## config.mk

```make
export PLATFORM = asap7
export DESIGN_NAME = spi_norflash_slave
export DESIGN_NICKNAME = d
export VERILOG_FILES = /design/src/rtl/spi_norflash_slave.sv
export SDC_FILE = /design/constraint.sdc
export NUM_CORES = 1
export LEC_CHECK = 0
export BUFFER_PORTS_ARGS = -buffer_cell BUFx2_ASAP7_75t_R
export CAP_MARGIN = 20
export CELL_PAD_IN_SITES_DETAIL_PLACEMENT = 0
export CELL_PAD_IN_SITES_GLOBAL_PLACEMENT = 1
export CORE_ASPECT_RATIO = 0.5
export CORE_UTILIZATION = 35
export CORNER = TC
export DETAILED_ROUTE_END_ITERATION = 10
export PLACE_DENSITY_LB_ADDON = 0.05
export SETUP_SLACK_MARGIN = 2.0
export SLEW_MARGIN = 40
export SYNTH_ARGS = -nofsm -noshare
export SYNTH_HDL_FRONTEND = slang
export SYNTH_SLANG_ARGS = --single-unit
```

## constraint.sdc

```tcl
# times in ps, capacitances in fF
create_clock -name p_clk -period 850 [get_ports p_clk]
set_input_delay 42.5 -clock p_clk [delete_from_list [all_inputs] [get_ports p_clk]]
set_output_delay 42.5 -clock p_clk [all_outputs]
set_load 3 [all_outputs]
```

## src/rtl/spi_norflash_slave.sv

```systemverilog
// rtl/spi_norflash_slave.sv - byte-wide SPI NOR flash target with a small word array
module spi_norflash_slave #(
    parameter int SPIW  = 8,
    parameter int DATAW = 32,
    parameter int DEPTH = 16
) (
    input  logic            p_clk,
    input  logic            p_reset_n,
    input  logic            s_clk,
    input  logic            s_css,
    input  logic [SPIW-1:0] s_mosi,
    output logic [SPIW-1:0] s_miso,
    output logic            wel,
    output logic            prog_done,
    output logic            frame_abort
);
    localparam int AW = $clog2(DEPTH);

    localparam logic [7:0] OP_READ = 8'h01;
    localparam logic [7:0] OP_PROG = 8'h02;
    localparam logic [7:0] OP_WRDI = 8'h04;
    localparam logic [7:0] OP_RDSR = 8'h05;
    localparam logic [7:0] OP_WREN = 8'h06;

    typedef enum logic [2:0] {
        IDLE,
        CMD,
        ADDR,
        DATA,
        STAT,
        IGNORE
    } state_t;

    state_t            state_q, state_d;
    logic [1:0]        byte_cnt_q, byte_cnt_d;
    logic [7:0]        cmd_q, cmd_d;
    // Only the word-index bits of the 24-bit address influence behaviour.
    logic [AW-1:0]     addr_q, addr_d;
    logic [DATAW-1:0]  shift_q, shift_d;
    logic [SPIW-1:0]   s_miso_q, s_miso_d;
    logic              wel_q, wel_d;
    logic              prog_done_q, prog_done_d;
    logic              frame_abort_q, frame_abort_d;
    logic              s_clk_q, s_css_q;
    logic [DATAW-1:0]  mem_q [DEPTH];

    logic              rise, css_rise, mem_we;
    logic [AW-1:0]     addr_nxt, idx_inc;
    logic [DATAW-1:0]  shift_nxt;

    assign rise      = s_clk & ~s_clk_q & ~s_css;
    assign css_rise  = s_css & ~s_css_q;
    assign addr_nxt  = AW'({addr_q, s_mosi});
    assign idx_inc   = addr_q + AW'(1);
    assign shift_nxt = DATAW'({shift_q, s_mosi});

    always_comb begin
        state_d       = state_q;
        byte_cnt_d    = byte_cnt_q;
        cmd_d         = cmd_q;
        addr_d        = addr_q;
        shift_d       = shift_q;
        s_miso_d      = s_miso_q;
        wel_d         = wel_q;
        prog_done_d   = 1'b0;
        frame_abort_d = 1'b0;
        mem_we        = 1'b0;

        if (s_css) begin
            state_d    = IDLE;
            byte_cnt_d = 2'd0;
            s_miso_d   = '0;
            cmd_d      = 8'h00;
            if (css_rise && cmd_q == OP_PROG) begin
                wel_d = 1'b0;
                if (state_q == DATA && byte_cnt_q != 2'd0) begin
                    frame_abort_d = 1'b1;
                end
            end
        end else begin
            case (state_q)
                IDLE: begin
                    if (rise) begin
                        cmd_d   = s_mosi;
                        state_d = CMD;
                        if (s_mosi == OP_RDSR) begin
                            s_miso_d = {{(SPIW-2){1'b0}}, wel_q, 1'b0};
                        end
                    end
                end
                // Decode cycle: a new rise cannot land here, since s_clk was just high.
                CMD: begin
                    byte_cnt_d = 2'd0;
                    case (cmd_q)
                        OP_READ, OP_PROG: state_d = ADDR;
                        OP_RDSR:          state_d = STAT;
                        OP_WREN: begin
                            wel_d   = 1'b1;
                            state_d = IGNORE;
                        end
                        OP_WRDI: begin
                            wel_d   = 1'b0;
                            state_d = IGNORE;
                        end
                        default:          state_d = IGNORE;
                    endcase
                end
                ADDR: begin
                    if (rise) begin
                        addr_d     = addr_nxt;
                        byte_cnt_d = byte_cnt_q + 2'd1;
                        if (byte_cnt_q == 2'd2) begin
                            state_d    = DATA;
                            byte_cnt_d = 2'd0;
                            if (cmd_q == OP_READ) begin
                                s_miso_d = mem_q[addr_nxt][DATAW-1 -: SPIW];
                            end
                        end
                    end
                end
                DATA: begin
                    if (rise) begin
                        byte_cnt_d = byte_cnt_q + 2'd1;
                        if (byte_cnt_q == 2'd3) begin
                            addr_d = idx_inc;
                        end
                        if (cmd_q == OP_READ) begin
                            case (byte_cnt_q)
                                2'd0:    s_miso_d = mem_q[addr_q][DATAW-1-SPIW   -: SPIW];
                                2'd1:    s_miso_d = mem_q[addr_q][DATAW-1-2*SPIW -: SPIW];
                                2'd2:    s_miso_d = mem_q[addr_q][DATAW-1-3*SPIW -: SPIW];
                                default: s_miso_d = mem_q[idx_inc][DATAW-1 -: SPIW];
                            endcase
                        end else begin
                            shift_d = shift_nxt;
                            if (byte_cnt_q == 2'd3) begin
                                mem_we      = wel_q;
                                prog_done_d = wel_q;
                            end
                        end
                    end
                end
                default: ;
            endcase
        end
    end

    always_ff @(posedge p_clk or negedge p_reset_n) begin
        if (!p_reset_n) begin
            state_q       <= IDLE;
            byte_cnt_q    <= 2'd0;
            cmd_q         <= 8'h00;
            addr_q        <= '0;
            shift_q       <= '0;
            s_miso_q      <= '0;
            wel_q         <= 1'b0;
            prog_done_q   <= 1'b0;
            frame_abort_q <= 1'b0;
            s_clk_q       <= 1'b0;
            s_css_q       <= 1'b1;
        end else begin
            state_q       <= state_d;
            byte_cnt_q    <= byte_cnt_d;
            cmd_q         <= cmd_d;
            addr_q        <= addr_d;
            shift_q       <= shift_d;
            s_miso_q      <= s_miso_d;
            wel_q         <= wel_d;
            prog_done_q   <= prog_done_d;
            frame_abort_q <= frame_abort_d;
            s_clk_q       <= s_clk;
            s_css_q       <= s_css;
        end
    end

    always_ff @(posedge p_clk) begin
        if (mem_we) begin
            mem_q[addr_q] <= shift_nxt;
        end
    end

    assign s_miso      = s_miso_q;
    assign wel         = wel_q;
    assign prog_done   = prog_done_q;
    assign frame_abort = frame_abort_q;
endmodule

```

==> reports/results.tsv, run 1 <==
metric	value	unit
critPathArrivalTime	673	ps
reg2reg_depth	10	
drive_gt1_share	37.8	%
via_count	28900	
grt_usage	10.4	%
synth-seq-area-share	40.8	%
cp_slowest_stage_delay	100	ps
cts.htree.levels	1	
cellLeakagePower	476	nW
cts_resized	0	
cap_violations	0	
min_period	599	ps
final_nets	3171	
fp.dieW	50.7	microns
start_util	35.5	%
post-dp-hpwl	7.61	mm
async_flop_share	9.54	%
worst_ep_required_time	923	ps
critPathBufInv	4	
yosys_warnings	1	
max_freq	1670	MHz
gp_congestion	0.557	
tns	0	ps
die_area	1340	sq um
netlist_top_cells_area	DFFHQNx1 (36%), AOI21x1 (11%), NAND2x1 (9.1%), AND2x2 (8.7%), OA211x2 (8.6%)	
internal_power	1.28	mW
setup-violations-final	0	
power_frac_comb	10.7	%
max-vdd-ir-drop	0.00237	V
synth_top_flop_cell	DFFHQNx1	
startpoint	state_q[0]	
cp-endpoint	mem_q[12][12]	
syn_inst	3189	
overflow	0	
drv_slew	0	
reg2reg_from	state_q[0]	
grt_pass1_vias	24700	
drt_iter0_markers	678	
worst_pin_slew	186	ps
wire_per_inst	3.50	microns
die_h	26.4	microns
antenna_cells	0	
io_pins	23	
netlist_area	416	sq um
worstSetupStartpointType	flip-flop	
critPathMostFrequentCell	BUFx3	
end_kind	flip-flop	
yosys_register_bits	566	
synth-xor-area-share	0.158	%
place.port_buffers	22	
grt_max_degree	74	
synth_top_area_share	35.9	%
clock_path_buffers	3	
core_area	1170	sq um
hold_viol_final	0	
cp_cell_sequence	INVx1, AND3x4, NAND3x2, AO21x1, BUFx3, OR5x1, BUFx3, BUFx16f, AND2x2, AOI21x1	
worst_clock_skew	17.1	ps
timing.final.crit_share	70.5	%
synthAdderAreaFrac	0	%
power_density	3820	nW/um^2
grt_setup_unrepaired	false	
slew_headroom	41.8	%
routed-wl-m4	756	microns
p_clk_share	43.3	%
yosysUniqueCellTypes	39	
drtPass1Iterations	4	
status	completed	
grt_pass1_wl	16.8	mm
clk_latency	100	ps
hp-class	in2reg	
postRouteAntennaNets	0	
routed.top_layer	M5	
rows	89	
wirelength	11.9	mm
syn_avg_cell_area	0.130	sq um
syn_to_final_growth	5.87	%
cts_made_buffers	31	
path_class	reg2reg	
p_sw	0.405	mW
whs	9.28	ps
wl_m3	5.33	mm
yosysTopAreaCell	DFFHQNx1	
rrSetupSlack	251	ps
cts.sinks	566	
crit_cells	10	
synthSimpleGateAreaFrac	22.2	%
crit_path_top_delay_cell	OR5x1	
crit_path_max_fanout	27	
synth_comb_area_leader	compound AO/OA/AOI/OAI gates	
pwr-share-seq	46.0	%
vias_per_cell	8.50	
crit_family	buffers and inverters	
clkTransAtPathRegs	17	ps
drc	0	
cts_root_buffer	BUFx16f	
cts_tree	done	
reg2reg_to	mem_q[12][12]	
drt-m2-wl	5.71	mm
hold_start	s_mosi[1]	
sw_frac_of_total	24.1	%
synth_compound_area_share	27.7	%
[state kept, by name (all words and copies together) (netlist names)]
name	cells
s_miso	8
prog_done	1
shift_q	24
cmd_q	8
s_css_q	1
addr_q	4
wel	1
byte_cnt_q	2
mem_q	512
frame_abort	1
s_clk_q	1
state_q	3
[stage by stage]
| step | utilization [%] | cells | worst slack, ps | cell area (sq um) | power [mW] |
|---|---|---|---|---|---|
| after floorplan | - | 3242 | 491 | 418 | 0.941 |
| after global placement | 34.7 | 3244 | 277 | 407 | 0.965 |
| after detailed placement | 35.8 | 3315 | 275 | 419 | 0.974 |
| after CTS | 37.4 | 3392 | 256 | 437 | 1.69 |
| after global routing | 37.6 | 3407 | 235 | 440 | 1.72 |
| final | 37.6 | 3407 | 251 | 440 | 1.68 |
[per-layer routing]
metal,GRT usage (%),up-vias
M1,-,10600
M2,28.0,17100
M3,19.4,1168
M4,2.25,96
M7,0,-
M5,0.947,0
M6,0,0
[worst register-to-register path, delay by kind of cell (launching register included)]
kind | cells | stage delay [ps]
buffers and inverters | 4 | 205
AND/OR/NAND/NOR | 4 | 203
flip-flops | 1 | 98
AO/OA/AOI/OAI | 2 | 69
[cells in the final DEF, fill, tap and decap left out, types with 2 or more instances in the layout]
cell type / Yosys / final
DFFHQNx1: 512 / 512
NAND2x1: 432 / 432
AND2x2: 414 / 414
AOI21x1: 404 / 404
OA211x2: 305 / 305
INVx1: 274 / 274
OA21x2: 140 / 140
AO21x1: 66 / 66
BUFx3: 88 / 55
DFFASRHQNx1: 54 / 54
TIEHIx1: 1 / 54
NOR2x1: 51 / 51
OA33x2: 48 / 48
BUFx6f: 18 / 47
OR3x1: 46 / 46
BUFx2: 181 / 44
BUFx24: 0 / 36
BUFx4f: 15 / 32
AND3x1: 29 / 29
OR5x1: 17 / 17
OR4x1: 12 / 12
AND2x4: 12 / 12
OR2x2: 11 / 11
AO32x1: 9 / 9
AO221x1: 9 / 9
BUFx16f: 0 / 9
INVx3: 2 / 7
AND4x1: 7 / 7
OA222x2: 7 / 7
AO33x2: 7 / 7
BUFx10: 0 / 7
INVx2: 4 / 3
XNOR2x2: 3 / 3
INVx5: 0 / 3
BUFx12: 0 / 3
OAI21x1: 2 / 2
AO22x1: 2 / 2
[cells by family after synthesis]
group,after synthesis
other,1
xor gates and xnor gates,4
AOI/OAI and AO/OA,1000
DFF,566
buffers and inverters,583
and+or+nand+nor,1035
[cells in the mapped netlist (12+ instances only)]
| cell type | count |
|---|---|
| NOR2x1 | 51 |
| BUFx4f | 15 |
| AND2x4 | 12 |
| NAND2x1 | 432 |
| BUFx3 | 88 |
| OR5x1 | 17 |
| OR3x1 | 46 |
| INVx1 | 274 |
| BUFx6f | 18 |
| OA211x2 | 305 |
| OA33x2 | 48 |
| BUFx2 | 181 |
| AOI21x1 | 404 |
| OA21x2 | 140 |
| AO21x1 | 66 |
| AND2x2 | 414 |
| AND3x1 | 29 |
| DFFASRHQNx1 | 54 |
| DFFHQNx1 | 512 |
| OR4x1 | 12 |
[cell type report]
type	instances	area, sq um
timing repair buffer	187	23.8
inverter	280	12.4
fill	5587	730
clock inverter	9	1.18
multi-input combinational	2039	208
tie	54	2.36
clock buffer	49	16.1
tap	223	6.50
sequential	566	170
[how the worst min path moves through the flow]
stage                             to  slack [ps]  depth (start not counted)
after global routing        cmd_q[1]      0.0004                          3
after floorplan              s_css_q          16                          0
after CTS                 shift_q[7]           1                          3
final                       cmd_q[1]           9                          3
after global placement       s_clk_q          49                          1
after detailed placement     s_clk_q          50                          1
[power groups by stage]
stage          logic (mW)  registers [mW]  clock network [mW]
2_1_floorplan       0.145           0.797                   0
3_3_place_gp        0.162           0.803                   0
3_5_place_dp        0.175           0.799                   0
4_1_cts             0.177           0.774               0.740
5_1_grt             0.188           0.771               0.762
6_report            0.180           0.773               0.728
[what timing repair did]
item / CTS / global route
hold endpoints to repair: 118 / 0
hold buffers: 19 / 0
setup buffers: 0 / 0
Power figures use the tool's default switching activity.
==> run 2: changes to the inputs <==
==> constraint.sdc (replaced) <==
# times in ps, capacitances in fF
create_clock -name p_clk -period 605 [get_ports p_clk]
set_input_delay 30.25 -clock p_clk [delete_from_list [all_inputs] [get_ports p_clk]]
set_output_delay 30.25 -clock p_clk [all_outputs]
set_load 3 [all_outputs]
==> reports/results.tsv, run 2 (same netlist as run 1, synthesis figures left out) <==
metric	value	unit	change
fp.dieW	50.7	microns	unchanged
dp_cells	3348		+1.0%
start_util	35.5	%	unchanged
power.total	2.35	mW	+40%
die_area	1340	sq um	unchanged
sw_frac_of_total	24.4	%	+0.37 points
internal_power	1.77	mW	+39%
pwr-share-seq	46.2	%	+0.2 points
min_period	504	ps	-95.5 ps
io_pins	23		unchanged
drive_gt1_share	38.2	%	+0.49 points
core_area	1170	sq um	unchanged
crit_path_max_fanout	68		+150%
cellLeakagePower	476	nW	about the same
layout_commonest_cell	DFFHQNx1		
gp_congestion	0.558		+0.23%
cts.htree.levels	1		unchanged
end_kind	flip-flop		
wl_m3	5.41	mm	+1.4%
status	completed		
max_freq	1980	MHz	+19%
p_clk_share	43.1	%	-0.2 points
antenna_cells	0		unchanged
cp_cell_sequence	BUFx10, BUFx10, BUFx24, BUFx24, OA211x2, OR3x1, AO33x2, OR4x1, AO221x1		
clkTransAtPathRegs	19	ps	+2 ps
drt-m2-wl	5.57	mm	-2.4%
path_class	reg2reg		
clk_latency	95	ps	-4 ps
max-vdd-ir-drop	0.00273	V	+15%
rows	89		unchanged
grt_usage	10.3	%	-0.11 points
top_register	mem_q		
worst_clock_skew	12.3	ps	-4.82 ps
final_nets	3199		+0.88%
place.port_buffers	22		unchanged
drc	0		unchanged
holdPathStages	3		unchanged
wire_per_inst	3.46	microns	-1.4%
reg2reg_from	addr_q[1]		
overflow	0		unchanged
cts_root_buffer	BUFx16f		
cts.sinks	566		unchanged
postPlaceCellArea	420	sq um	+0.26%
setup-violations-final	0		unchanged
worstSetupStartpointType	flip-flop		
grt_setup_unrepaired	false		
hp-class	in2reg		
vias_per_cell	8.49		about the same
cp_slowest_stage_delay	65	ps	-35 ps
reg_top3	mem_q: 512 flops, shift_q: 24 flops		
drt_iter0_markers	660		-2.7%
hold_viol_final	0		unchanged
grt_max_degree	144		+95%
syn_to_final_growth	6.06	%	
reg2reg_depth	9		-1
post-dp-hpwl	7.60	mm	about the same
die_h	26.4	microns	unchanged
cts_tree	done		
p_sw	0.574	mW	+42%
crit_path_top_delay_cell	DFFASRHQNx1		
cts_resized	0		unchanged
grt_pass1_wl	16.6	mm	-0.81%
worst_pin_slew	179	ps	-6.88 ps
drtPass1Iterations	6		+2
final_cell_mix	DFFHQNx1 (512), NAND2x1 (432), AND2x2 (414)		
routed-wl-m4	730	microns	-3.4%
reg2reg_to	s_miso[3]		
rrSetupSlack	101	ps	-150 ps
via_count	29200		+0.74%
grt_pass1_vias	24600		-0.14%
hold_path_end	mem_q[2][7]		
worst_ep_required_time	685	ps	-239 ps
cap_violations	0		unchanged
drv_slew	0		unchanged
design_area	441	sq um	+0.18%
cts_made_buffers	30		-3.2%
tns	0	ps	unchanged
timing.final.crit_share	83.3	%	+13 points
critPathArrivalTime	584	ps	-89 ps
instances_no_fill	3434		+0.79%
clock_path_buffers	3		unchanged
power_density	5330	nW/um^2	+39%
final_core_util	37.7	%	+0.068 points
postRouteAntennaNets	0		unchanged
slew_headroom	43.9	%	+2.2 points
power_frac_comb	10.7	%	about the same
hold_start	s_mosi[7]		
wirelength	11.9	mm	-0.59%
largest_reg_flops	512		unchanged
[run 2: changes by cell type in the layout (fill, tap and decap cells not counted), sizes merged]
cell and delta:
BUF +19, INV +7, CKINVDC +1
[run 2: worst max-delay path by stage]
| stage | from | to | slack (ps) | cells past startpoint |
|---|---|---|---|---|
| 2_1_floorplan | state_q[1] | mem_q[12][6] | 246 | 10 |
| 3_3_place_gp | state_q[0] | mem_q[13][12] | 125 | 9 |
| 3_5_place_dp | state_q[0] | mem_q[13][13] | 124 | 9 |
| 4_1_cts | state_q[0] | mem_q[12][24] | 120 | 9 |
| 5_1_grt | addr_q[1] | s_miso[3] | 98 | 9 |
| 6_report | addr_q[1] | s_miso[3] | 101 | 9 |
[run 2: metrics by stage]
| step | hold slack, ps | setup slack, ps |
|---|---|---|
| 2_1_floorplan | 3.58 | 246 |
| 3_3_place_gp | 36.7 | 125 |
| 3_5_place_dp | 32.2 | 124 |
| 4_1_cts | 0.468 | 120 |
| 5_1_grt | 5.50 | 97.7 |
| 6_report | 7.92 | 101 |
[run 2: worst max-delay path: cells and delay by family (launching register included)]
kind / cells / cell delay (ps)
buffers and inverters: 4 / 158
AO/OA/AOI/OAI: 3 / 124
AND/OR/NAND/NOR: 2 / 80
flip-flops: 1 / 65
[run 2: final cells by class]
type	instances	area (sq um)
tie cells	54	2.36
well taps	223	6.50
flip-flops and latches	566	170
fillers	5540	729
inverters	280	12.4
clock buffers	39	15.2
multi-input cells	2039	208
repair buffers	216	24.6
clock inverters	17	2.06
[run 2: power groups by stage]
stage	combinational, mW	clock (mW)	sequential, mW
5_1_grt	0.261	1.06	1.08
6_report	0.251	1.01	1.09
3_3_place_gp	0.226	0	1.13
4_1_cts	0.246	1.03	1.09
2_1_floorplan	0.203	0	1.12
3_5_place_dp	0.242	0	1.12
[run 2: what timing repair did]
action | in CTS | in global routing
setup buffers | 0 | 0
hold buffers | 23 | 0
endpoints found under the hold margin | 157 | 0
[run 2: per-layer routing]
layer  track usage (%)  share of wire [%]  vias to the layer above
M1                   -                  -                    10600
M4                1.89                6.2                      118
M5               0.942                1.3                        2
M3                19.7                 46                     1240
M7                   0                  0                        -
M2                27.4                 47                    17200
M6                   0                  0                        0
==> run 3: changes to the inputs <==
==> constraint.sdc (replaced) <==
# times in ps, capacitances in fF
create_clock -name p_clk -period 510 [get_ports p_clk]
set_input_delay 25.5 -clock p_clk [delete_from_list [all_inputs] [get_ports p_clk]]
set_output_delay 25.5 -clock p_clk [all_outputs]
set_load 3 [all_outputs]
==> reports/results.tsv, run 3 (same netlist as run 1, synthesis figures left out) <==
metric	value	unit	change
die_h	26.4	microns	unchanged
clock_path_buffers	3		unchanged
drive_gt1_share	38.4	%	+0.20 points
timing.final.ws_setup	59.5	ps	-41.7 ps
cts.htree.levels	1		unchanged
power.total	2.78	mW	+18%
drc	0		unchanged
setup-violations-final	0		unchanged
min_period	451	ps	-53.3 ps
grt_setup_unrepaired	false		
max_freq	2220	MHz	+12%
via_count	29300		+0.44%
cts_made_buffers	30		unchanged
worstSetupStartpointType	flip-flop		
pre_cts_ws	68.2	ps	-55.8 ps
clkTransAtPathRegs	18	ps	about the same
end_kind	flip-flop		
whs	8.86	ps	+0.938 ps
grt_pass1_wl	17.1	mm	+2.6%
top_register	mem_q		
grt_max_degree	94		-35%
wire_per_inst	3.54	microns	+2.5%
rows	89		unchanged
cellLeakagePower	471	nW	-0.98%
post-dp-hpwl	7.79	mm	+2.4%
cts_tree	done		
fill_cells	5630		+1.6%
drt_iter0_markers	597		-9.5%
syn_to_final_growth	5.86	%	
cap_violations	0		unchanged
grt_usage	10.6	%	+0.32 points
vias_per_cell	8.50		about the same
io_pins	23		unchanged
instances_no_fill	3446		+0.35%
grt_pass1_vias	25100		+1.8%
worst_clock_skew	11.8	ps	-0.532 ps
wirelength	12.2	mm	+2.9%
worst_pin_slew	188	ps	+8.78 ps
critPathArrivalTime	523	ps	-60 ps
core_area	1170	sq um	unchanged
drv_slew	0		unchanged
worst_ep_required_time	583	ps	-102 ps
path_class	reg2reg		
max-vdd-ir-drop	0.00308	V	+13%
slew_headroom	41.2	%	-2.7 points
dp_cells	3360		+0.36%
power_density	6320	nW/um^2	+19%
final_nets	3212		+0.41%
drtPass1Iterations	6		unchanged
reg_top3	mem_q: 512 flops, shift_q: 24 flops		
start_util	35.5	%	unchanged
largest_reg_flops	512		unchanged
postRouteAntennaNets	0		unchanged
die_area	1340	sq um	unchanged
timing.final.crit_share	88.3	%	+5.1 points
layout_commonest_cell	DFFHQNx1		
overflow	0		unchanged
place.port_buffers	22		unchanged
hold_viol_final	0		unchanged
crit_path_max_fanout	23		-66%
final_cell_mix	DFFHQNx1 (512), NAND2x1 (432), AND2x2 (414)		
antenna_cells	0		unchanged
cts.sinks	566		unchanged
clk_latency	97	ps	+2 ps
status	completed		
cts_root_buffer	BUFx16f		
hp-class	in2async		
gp_congestion	0.556		-0.25%
fp.dieW	50.7	microns	unchanged
tns	0	ps	unchanged
[run 3: cell count changes in the layout (fill, tap and decap cells not counted), sizes merged]
cell | previous run | this run
BUF | 255 | 274
INV | 295 | 288
[run 3: path summary, 6_finish.rpt]
check,slack [ps],endpoint,cells after the start,startpoint
hold / removal,9,state_q[2],5,p_reset_n
setup / recovery,59,mem_q[0][24],9,state_q[1]
max in group asynchronous,396,s_css_q,5,p_reset_n
setup reg to reg,59,mem_q[0][24],9,state_q[1]
min in group p_clk,9,mem_q[4][4],3,s_mosi[4]
hold reg to reg,57,shift_q[12],1,shift_q[12]
[run 3: layout make-up]
cell class | count | area (sq um) | share of cell area (%)
sequential | 566 | 170 | 38.6
inverter | 280 | 12.4 | 2.81
tie | 54 | 2.36 | 0.537
multi-input combinational | 2039 | 208 | 47.3
tap | 223 | 6.50 | 1.48
timing repair buffer | 229 | 24.0 | 5.45
clock buffer | 45 | 15.8 | 3.59
clock inverter | 10 | 1.25 | 0.285
[run 3: stage by stage]
stage	utilization, %	instance area, sq um
after floorplan	-	418
after global placement	35.3	413
after detailed placement	35.9	420
after CTS	37.5	439
after global routing	37.6	440
final	37.6	440
[run 3: per-layer routing]
metal  share of wire (%)  global-route usage, %  wire [microns]
M7                     0                      0               0
M6                     0                      0               0
M5                   1.0                  0.734             122
M4                   5.6                   1.71             685
M3                    45                   20.3            5520
M2                    48                   28.8            5880
[run 3: what timing repair did]
item                                    in CTS  in global routing
endpoints found under the hold margin      120                  0
gates resized for setup                      0                  0
setup buffers                                0                  0
hold buffers                                29                  0
endpoints found under the setup margin       0                  0
[run 3: critical path: stages (launching register included)]
cell and delay [ps]:
DFFASRHQNx1 87, INVx3 23, AND3x4 35, NAND3x2 13
AO21x1 44, BUFx3 50, OR5x1 56, BUFx3 46
AND2x2 40, AOI21x1 13
[run 3: power by group]
| part | total [mW] | switching [mW] | internal, mW |
|---|---|---|---|
| Clock | 1.20 | 0.497 | 0.698 |
| Combinational | 0.297 | 0.163 | 0.134 |
| Sequential | 1.29 | 0.00839 | 1.28 |
| Total | 2.78 | 0.669 | 2.11 |
